[config.mk]
export PLATFORM = asap7
export DESIGN_NAME = wb_trap_ctrl
export DESIGN_NICKNAME = d
export VERILOG_FILES = /design/src/rtl/wb_trap_ctrl.sv
export SDC_FILE = /design/constraint.sdc
export NUM_CORES = 1
export LEC_CHECK = 0
export BUFFER_PORTS_ARGS = -buffer_cell BUFx2_ASAP7_75t_R
export CAP_MARGIN = 25
export CORE_MARGIN = 1.2
export CORE_UTILIZATION = 50
export CORNER = WC
export CTS_BUF_LIST = BUFx4_ASAP7_75t_R BUFx8_ASAP7_75t_R
export DETAILED_ROUTE_END_ITERATION = 8
export HOLD_SLACK_MARGIN = 6.0
export PLACE_DENSITY = 0.73
export SLEW_MARGIN = 15
export SYNTH_ARGS = -nofsm -noshare
export SYNTH_HDL_FRONTEND = slang
export SYNTH_SLANG_ARGS = --single-unit
export TNS_END_PERCENT = 50
[constraint.sdc]
# times in ps, capacitances in fF
create_clock -name clk_i -period 740 [get_ports clk_i]
set_clock_uncertainty 20 [all_clocks]
set_input_delay 148 -clock clk_i [delete_from_list [all_inputs] [get_ports clk_i]]
set_output_delay 148 -clock clk_i [all_outputs]
set_load 0.5 [all_outputs]
[src/rtl/wb_trap_ctrl.sv]
// wb_trap_ctrl: registered write-back stage with a machine-mode trap controller.
//
// Selects the register-file write data for the instruction at this stage,
// commits it (and any CSR write) one cycle later, priority-encodes the
// exception request lines, owns the M-mode trap CSRs and sequences trap
// entry / MRET followed by a fixed-length pipeline drain.
//
// Optional feature macro: WB_IRQ_EN (adds irq_timer_i/irq_ext_i and the
// mie/mip CSRs; interrupts outrank every exception).
//
// Ports:
//   clk_i, rst_i        clock, asynchronous active-low reset
//   valid_i             instruction present at this stage
//   pc_i, instruction_i PC and raw word of that instruction
//   alu_d_i, mem_d_i    ALU result, aligned/extended load data
//   mem_addr_i          effective load/store address (mtval source)
//   csr_wd_i            CSR operand (rs1 value or zero-extended zimm)
//   exc_i[NEXC]         exception requests, bit 0 highest priority
//   rd_o, rf_wd_o, we_rf_o  registered register-file write port
//   trap_o, trap_pc_o   one-cycle fetch redirect and its target
//   flush_o, stall_o    high for DRAIN_CYCLES cycles after a redirect
//
// FSM states:
//   state   | meaning
//   S_RUN   | accepting instructions, may take a trap or MRET
//   S_DRAIN | flushing younger instructions, input ignored
module wb_trap_ctrl #(
  parameter int                NEXC            = 4,
  parameter logic [4*NEXC-1:0] EXC_CAUSES      = {4'd6, 4'd4, 4'd0, 4'd2},
  parameter logic [NEXC-1:0]   MTVAL_ADDR_MASK = 4'b1100,
  parameter logic [31:0]       MTVEC_RESET     = 32'h0000_0100,
  parameter int                DRAIN_CYCLES    = 2
) (
  input  logic            clk_i,
  input  logic            rst_i,
  input  logic            valid_i,
  input  logic [31:0]     pc_i,
  input  logic [31:0]     instruction_i,
  input  logic [31:0]     alu_d_i,
  input  logic [31:0]     mem_d_i,
  input  logic [31:0]     mem_addr_i,
  input  logic [31:0]     csr_wd_i,
  input  logic [NEXC-1:0] exc_i,
`ifdef WB_IRQ_EN
  input  logic            irq_timer_i,
  input  logic            irq_ext_i,
`endif
  output logic [4:0]      rd_o,
  output logic [31:0]     rf_wd_o,
  output logic            we_rf_o,
  output logic            trap_o,
  output logic [31:0]     trap_pc_o,
  output logic            flush_o,
  output logic            stall_o
);

  localparam logic [6:0] OPC_OP     = 7'b0110011;
  localparam logic [6:0] OPC_OP_IMM = 7'b0010011;
  localparam logic [6:0] OPC_LUI    = 7'b0110111;
  localparam logic [6:0] OPC_AUIPC  = 7'b0010111;
  localparam logic [6:0] OPC_LOAD   = 7'b0000011;
  localparam logic [6:0] OPC_JAL    = 7'b1101111;
  localparam logic [6:0] OPC_JALR   = 7'b1100111;
  localparam logic [6:0] OPC_SYSTEM = 7'b1110011;

  localparam logic [31:0] MRET_INSN = 32'h3020_0073;

  localparam logic [11:0] CSR_MSTATUS  = 12'h300;
  localparam logic [11:0] CSR_MTVEC    = 12'h305;
  localparam logic [11:0] CSR_MSCRATCH = 12'h340;
  localparam logic [11:0] CSR_MEPC     = 12'h341;
  localparam logic [11:0] CSR_MCAUSE   = 12'h342;
  localparam logic [11:0] CSR_MTVAL    = 12'h343;
`ifdef WB_IRQ_EN
  localparam logic [11:0] CSR_MIE      = 12'h304;
  localparam logic [11:0] CSR_MIP      = 12'h344;
`endif

  localparam int               CNT_W    = (DRAIN_CYCLES > 1) ? $clog2(DRAIN_CYCLES) : 1;
  localparam logic [CNT_W-1:0] CNT_LOAD = CNT_W'(DRAIN_CYCLES - 1);

  typedef enum logic {S_RUN = 1'b0, S_DRAIN = 1'b1} state_e;

  state_e           state_q, state_d;
  logic [CNT_W-1:0] cnt_q, cnt_d;
  logic             mst_mie_q, mst_mie_d;
  logic             mst_mpie_q, mst_mpie_d;
  logic [31:0]      mtvec_q, mtvec_d;
  logic [31:0]      mscratch_q, mscratch_d;
  logic [31:0]      mepc_q, mepc_d;
  logic [31:0]      mcause_q, mcause_d;
  logic [31:0]      mtval_q, mtval_d;
`ifdef WB_IRQ_EN
  logic             mtie_q, mtie_d;
  logic             meie_q, meie_d;
`endif
  logic [4:0]       rd_q, rd_d;
  logic [31:0]      rf_wd_q, rf_wd_d;
  logic             we_rf_q, we_rf_d;
  logic             trap_q, trap_d;
  logic [31:0]      trap_pc_q, trap_pc_d;
  logic             flush_q, flush_d;
  logic             stall_q, stall_d;

  logic [6:0]  opcode;
  logic [2:0]  funct3;
  logic [4:0]  rd_f, rs1_f;
  logic [11:0] csr_addr;

  assign opcode   = instruction_i[6:0];
  assign rd_f     = instruction_i[11:7];
  assign funct3   = instruction_i[14:12];
  assign rs1_f    = instruction_i[19:15];
  assign csr_addr = instruction_i[31:20];

  // CSR read view
  logic [31:0] csr_rdata;
  logic        csr_known;

  always_comb begin
    csr_rdata = 32'h0;
    csr_known = 1'b1;
    case (csr_addr)
      CSR_MSTATUS:  csr_rdata = {24'h0, mst_mpie_q, 3'b000, mst_mie_q, 3'b000};
      CSR_MTVEC:    csr_rdata = mtvec_q;
      CSR_MSCRATCH: csr_rdata = mscratch_q;
      CSR_MEPC:     csr_rdata = mepc_q;
      CSR_MCAUSE:   csr_rdata = mcause_q;
      CSR_MTVAL:    csr_rdata = mtval_q;
`ifdef WB_IRQ_EN
      CSR_MIE:      csr_rdata = {20'h0, meie_q, 3'b000, mtie_q, 7'h00};
      CSR_MIP:      csr_rdata = {20'h0, irq_ext_i, 3'b000, irq_timer_i, 7'h00};
`endif
      default:      csr_known = 1'b0;
    endcase
  end

  logic        csr_op, csr_illegal, csr_we_req;
  logic [31:0] csr_wdata;

  assign csr_op      = (opcode == OPC_SYSTEM) && (funct3 != 3'b000);
  assign csr_illegal = csr_op && ((funct3 == 3'b100) || !csr_known);
  // Set/clear forms with a zero rs1/zimm field are pure reads.
  assign csr_we_req  = csr_op && !csr_illegal && ((funct3[1:0] == 2'b01) || (rs1_f != 5'd0));

  always_comb begin
    case (funct3[1:0])
      2'b01:   csr_wdata = csr_wd_i;
      2'b10:   csr_wdata = csr_rdata | csr_wd_i;
      2'b11:   csr_wdata = csr_rdata & ~csr_wd_i;
      default: csr_wdata = csr_rdata;
    endcase
  end

  // Exception priority: scan from the top so the lowest active index wins.
  logic       exc_hit, exc_addr;
  logic [3:0] exc_cause;

  always_comb begin
    exc_hit   = 1'b0;
    exc_addr  = 1'b0;
    exc_cause = 4'd0;
    for (int i = NEXC - 1; i >= 0; i--) begin
      if (exc_i[i]) begin
        exc_hit   = 1'b1;
        exc_cause = EXC_CAUSES[4*i +: 4];
        exc_addr  = MTVAL_ADDR_MASK[i];
      end
    end
  end

  logic irq_ext_take, irq_tmr_take;
`ifdef WB_IRQ_EN
  assign irq_ext_take = mst_mie_q && meie_q && irq_ext_i;
  assign irq_tmr_take = mst_mie_q && mtie_q && irq_timer_i;
`else
  assign irq_ext_take = 1'b0;
  assign irq_tmr_take = 1'b0;
`endif

  logic [31:0] trap_cause, trap_val;

  always_comb begin
    if (irq_ext_take) begin
      trap_cause = 32'h8000_000B;
      trap_val   = 32'h0;
    end else if (irq_tmr_take) begin
      trap_cause = 32'h8000_0007;
      trap_val   = 32'h0;
    end else if (exc_hit) begin
      trap_cause = {28'h0, exc_cause};
      trap_val   = exc_addr ? mem_addr_i : instruction_i;
    end else begin
      trap_cause = 32'd2;
      trap_val   = instruction_i;
    end
  end

  logic active, take_trap, take_mret, retire;

  assign active    = valid_i && (state_q == S_RUN);
  assign take_trap = active && (irq_ext_take || irq_tmr_take || exc_hit || csr_illegal);
  assign take_mret = active && !take_trap && (instruction_i == MRET_INSN);
  assign retire    = active && !take_trap;

  // Write-back data select
  logic        rf_writes;
  logic [31:0] rf_data;

  always_comb begin
    rf_writes = 1'b1;
    rf_data   = 32'h0;
    case (opcode)
      OPC_OP, OPC_OP_IMM, OPC_LUI, OPC_AUIPC: rf_data = alu_d_i;
      OPC_LOAD:                               rf_data = mem_d_i;
      OPC_JAL, OPC_JALR:                      rf_data = pc_i + 32'd4;
      OPC_SYSTEM: begin
        rf_writes = csr_op;
        rf_data   = csr_rdata;
      end
      default:                                rf_writes = 1'b0;
    endcase
  end

  always_comb begin
    state_d    = state_q;
    cnt_d      = cnt_q;
    mst_mie_d  = mst_mie_q;
    mst_mpie_d = mst_mpie_q;
    mtvec_d    = mtvec_q;
    mscratch_d = mscratch_q;
    mepc_d     = mepc_q;
    mcause_d   = mcause_q;
    mtval_d    = mtval_q;
`ifdef WB_IRQ_EN
    mtie_d     = mtie_q;
    meie_d     = meie_q;
`endif
    rd_d       = rd_q;
    rf_wd_d    = rf_wd_q;
    we_rf_d    = 1'b0;
    trap_d     = 1'b0;
    trap_pc_d  = trap_pc_q;
    flush_d    = 1'b0;
    stall_d    = 1'b0;

    case (state_q)
      S_RUN: begin
        if (take_trap) begin
          mepc_d     = {pc_i[31:2], 2'b00};
          mcause_d   = trap_cause;
          mtval_d    = trap_val;
          mst_mpie_d = mst_mie_q;
          mst_mie_d  = 1'b0;
          trap_d     = 1'b1;
          trap_pc_d  = mtvec_q;
        end else if (take_mret) begin
          mst_mie_d  = mst_mpie_q;
          mst_mpie_d = 1'b1;
          trap_d     = 1'b1;
          trap_pc_d  = mepc_q;
        end else if (retire) begin
          if (rf_writes && (rd_f != 5'd0)) begin
            we_rf_d = 1'b1;
            rd_d    = rd_f;
            rf_wd_d = rf_data;
          end
          if (csr_we_req) begin
            case (csr_addr)
              CSR_MSTATUS: begin
                mst_mie_d  = csr_wdata[3];
                mst_mpie_d = csr_wdata[7];
              end
              CSR_MTVEC:    mtvec_d    = {csr_wdata[31:2], 2'b00};
              CSR_MSCRATCH: mscratch_d = csr_wdata;
              CSR_MEPC:     mepc_d     = {csr_wdata[31:2], 2'b00};
              CSR_MCAUSE:   mcause_d   = csr_wdata;
              CSR_MTVAL:    mtval_d    = csr_wdata;
`ifdef WB_IRQ_EN
              CSR_MIE: begin
                mtie_d = csr_wdata[7];
                meie_d = csr_wdata[11];
              end
`endif
              default: ;
            endcase
          end
        end
        if (take_trap || take_mret) begin
          state_d = S_DRAIN;
          cnt_d   = CNT_LOAD;
          flush_d = 1'b1;
          stall_d = 1'b1;
        end
      end
      S_DRAIN: begin
        if (cnt_q == '0) begin
          state_d = S_RUN;
        end else begin
          cnt_d   = cnt_q - 1'b1;
          flush_d = 1'b1;
          stall_d = 1'b1;
        end
      end
      default: state_d = S_RUN;
    endcase
  end

  always_ff @(posedge clk_i or negedge rst_i) begin
    if (!rst_i) begin
      state_q    <= S_RUN;
      cnt_q      <= '0;
      mst_mie_q  <= 1'b0;
      mst_mpie_q <= 1'b0;
      mtvec_q    <= {MTVEC_RESET[31:2], 2'b00};
      mscratch_q <= 32'h0;
      mepc_q     <= 32'h0;
      mcause_q   <= 32'h0;
      mtval_q    <= 32'h0;
`ifdef WB_IRQ_EN
      mtie_q     <= 1'b0;
      meie_q     <= 1'b0;
`endif
      rd_q       <= 5'd0;
      rf_wd_q    <= 32'h0;
      we_rf_q    <= 1'b0;
      trap_q     <= 1'b0;
      trap_pc_q  <= 32'h0;
      flush_q    <= 1'b0;
      stall_q    <= 1'b0;
    end else begin
      state_q    <= state_d;
      cnt_q      <= cnt_d;
      mst_mie_q  <= mst_mie_d;
      mst_mpie_q <= mst_mpie_d;
      mtvec_q    <= mtvec_d;
      mscratch_q <= mscratch_d;
      mepc_q     <= mepc_d;
      mcause_q   <= mcause_d;
      mtval_q    <= mtval_d;
`ifdef WB_IRQ_EN
      mtie_q     <= mtie_d;
      meie_q     <= meie_d;
`endif
      rd_q       <= rd_d;
      rf_wd_q    <= rf_wd_d;
      we_rf_q    <= we_rf_d;
      trap_q     <= trap_d;
      trap_pc_q  <= trap_pc_d;
      flush_q    <= flush_d;
      stall_q    <= stall_d;
    end
  end

  assign rd_o      = rd_q;
  assign rf_wd_o   = rf_wd_q;
  assign we_rf_o   = we_rf_q;
  assign trap_o    = trap_q;
  assign trap_pc_o = trap_pc_q;
  assign flush_o   = flush_q;
  assign stall_o   = stall_q;

endmodule

==> flow_summary.yaml <==
critical_path:
  cp.required_ps: 834
  critPathArrivalTime_ps: 716
  r2r_slack_ps: 212
  r2r_end: "mepc_q[13]"
  crit_start: "instruction_i[27]"
  endpoint: "mepc_q[13]"
  path_max_fanout: 39
  worstSetupStartpointType: "input port"
  r2r_start: "stall_o"
  cp-end-kind: "flop"
  path_class: "in -> reg"
  reg2regPathDepth: 6
layout:
  drive_gt1_share_pct: 41.46
  syn2layout_area_growth_pct: 19.71
  fin_area_um2: 263.0
  nNetsFinal: 2367
  diodes: 0
  n_fill_cell: 2362
  stdcell_count: 2337
grt:
  grt_overflow_total: 0
  grt_max_degree: 80
  track_usage_pct: 15.05
  grt_pass1_wl_mm: 10.13
  grt_pass1_vias: 16660
cts:
  cts_num_sinks: 229
  path_clk_slew_ps: 24
  h-tree-depth: 1
  clockBufferDepth: 3
  postCtsHoldBufs: 1
  numCtsBuffers: 29
  ctsRootBufferMaster: "BUFx4"
  cts.repair.resized: 0
  cts_setup_buffers: 0
  cts_tree: "built"
  clock_latency_ps: 151
power:
  switching_share_pct: 32.72
  p_per_area_mw_per_mm2: 4058
  clkPwrFrac_pct: 22.6
  p_switching_uw: 349.3
  comb_power_share_pct: 36.2
  power_frac_seq_pct: 41.2
  leakage_nw: 2867
  ir_drop_mv: 1.608
  internal_power_uw: 715.3
  totalPowerFinal_mw: 1.067
sta:
  hold_viol: 0
  min_period_ps: 622.0
  tightestPinTransition_ps: 242.5
  max_clock_freq_ghz: 1.608
  slew_violations: 0
  setup_viol: 0
  setup_tns_ps: 0
  fin_ws_ps: 118.0
  rsz0062_at_grt: "false"
  slew_headroom_pct: 24.22
  post-route-period-util_pct: 84.06
synth:
  postSynthCellCount: 1626
  synth_flop_cell: "DFFASRHQNx1"
  yosysWarnings: 1
  synth_area_um2: 219.7
  synth.distinct_cells: 47
  synthTopCellsByCount: "229 x DFFASRHQNx1, 200 x INVx1, 147 x NAND2x1, 145 x OA21x2, 129 x AO21x1"
  synth_most_common_cell: "DFFASRHQNx1"
  synth.area.top_cells: "DFFASRHQNx1 40%, OA21x2 6.7%, NAND2x1 5.9%, AO21x1 5.1%, OA211x2 4.1%"
  async_flop_share_pct: 100.0
  synth_largest_area_cell: "DFFASRHQNx1"
  postSynthAreaPerCell_um2: 0.1351
  synth.top_cell.area_share_pct: 39.51
  yosysSeqAreaShare_pct: 39.51
  ys_ff_latch: 229
die:
  rows: 77
  dieArea_um2: 545.8
  die_h_um: 23.36
  die_w_um: 23.36
  start_util_pct: 50.57
  io_pins: 272
  core_um2: 434.5
placement:
  io_buffer_count: 269
  dp_cells: 2290
  preCtsSetupSlack_ps: -2.801
  gp_congestion: 0.6313
  placed_area_um2: 256.0
  place_hpwl_mm: 5.490
detailed_routing:
  wl_mm: 7.091
  avgViaCountPerCell: 8.213
  drc: 0
  vias: 19190
  wl_per_cell_um: 3.034
  first_pass_iters: 5
  ant_nets: 0
  first_iter_violations: 577
outcome:
  status: "finished clean"
run:
  cap_violations: 0
min_path:
  hold_path_class: "in -> async"
-- routing by layer --
layer | up-vias | track usage (%) | wire length [um] | part of all wire [%]
M5 | 8 | 2.853 | 207 | 2.9
M4 | 222 | 7.006 | 1428 | 20
M2 | 10360 | 37.17 | 2365 | 33
M6 | 0 | 0 | 9 | 0.13
M3 | 2017 | 27.46 | 3081 | 43
M1 | 6585 | - | - | -
M7 | - | 0 | 0 | 0
-- critical path: stages --
cell and delay, ps:
BUFx2 30, OR4x1 76, OR4x1 72, BUFx2 52
AOI211x1 36, OR3x1 44, BUFx6f 61, BUFx5 81
AND2x2 51, OA21x2 35
-- power by group through the flow --
stage	logic, mW	clock network [mW]	registers, mW
finish	0.386	0.241	0.440
global route	0.402	0.251	0.443
global placement	0.376	0	0.442
floorplan	0.274	0	0.431
CTS	0.381	0.241	0.438
detailed placement	0.380	0	0.442
-- cells by family (layout without fill, tap and decap cells) --
group	after synthesis	after routing	share of synthesized area, %
AOI/OAI and AO/OA	552	552	28.87
xor gates and xnor gates	29	29	2.117
buffers and inverters	319	647	8.414
DFF	229	229	39.51
other	2	231	0.03981
and+or+nand+nor	495	495	21.05
-- state kept, by name, summed over array words and instances (netlist names) --
register / flops
mcause_q: 32
mscratch_q: 32
mtval_q: 32
rf_wd_o: 32
mepc_q: 30
mtvec_q: 30
trap_pc_o: 30
rd_o: 5
cnt_q: 1
mst_mie_q: 1
mst_mpie_q: 1
stall_o: 1
trap_o: 1
we_rf_o: 1
-- through the flow --
step                hold slack, ps  utilization, %
floorplan                    57.74               -
global placement             60.34           58.92
detailed placement           62.17           58.92
CTS                          21.31           60.54
global route                 14.11           60.54
finish                       22.74           60.54
-- worst min-delay path by stage --
stage,end,depth (start not counted),start
after floorplan,mcause_q[3],1,mcause_q[3]
after global placement,mcause_q[3],1,mcause_q[3]
after detailed placement,mcause_q[1],1,mcause_q[1]
after CTS,rf_wd_o[13],2,rst_i
after global routing,rf_wd_o[13],2,rst_i
final,rf_wd_o[13],2,rst_i
-- layout by cell type (no fill, tap or decap), types with 13 or more instances in the layout --
master       instances
OA222x2             18
DFFASRHQNx1        229
INVx1              199
AOI21x1             45
TIEHIx1            229
BUFx8               34
NOR2x1              29
OR2x2               42
BUFx6f              23
OA22x2              26
NAND2x1            147
NOR3x1              13
OR4x1               31
OR3x1               43
OA211x2             78
OA21x2             145
AO21x1             129
AND2x2              60
AO21x2              17
AND3x1              73
AO222x2             17
OR5x1               13
XOR2x2              19
AND4x1              32
AO22x2              14
BUFx2              356
AOI211x1            15
-- layout make-up --
cell class | count | area [um2] | area share, %
Tie cell | 231 | 10.10 | 3.841
Multi-Input combinational cell | 1076 | 114.3 | 43.47
Timing Repair Buffer | 400 | 31.49 | 11.97
Clock buffer | 43 | 6.794 | 2.583
Inverter | 201 | 8.821 | 3.353
Sequential cell | 229 | 86.81 | 33.00
Clock inverter | 3 | 0.1895 | 0.07206
Tap cell | 154 | 4.491 | 1.707
Power figures use the tool's default switching activity.
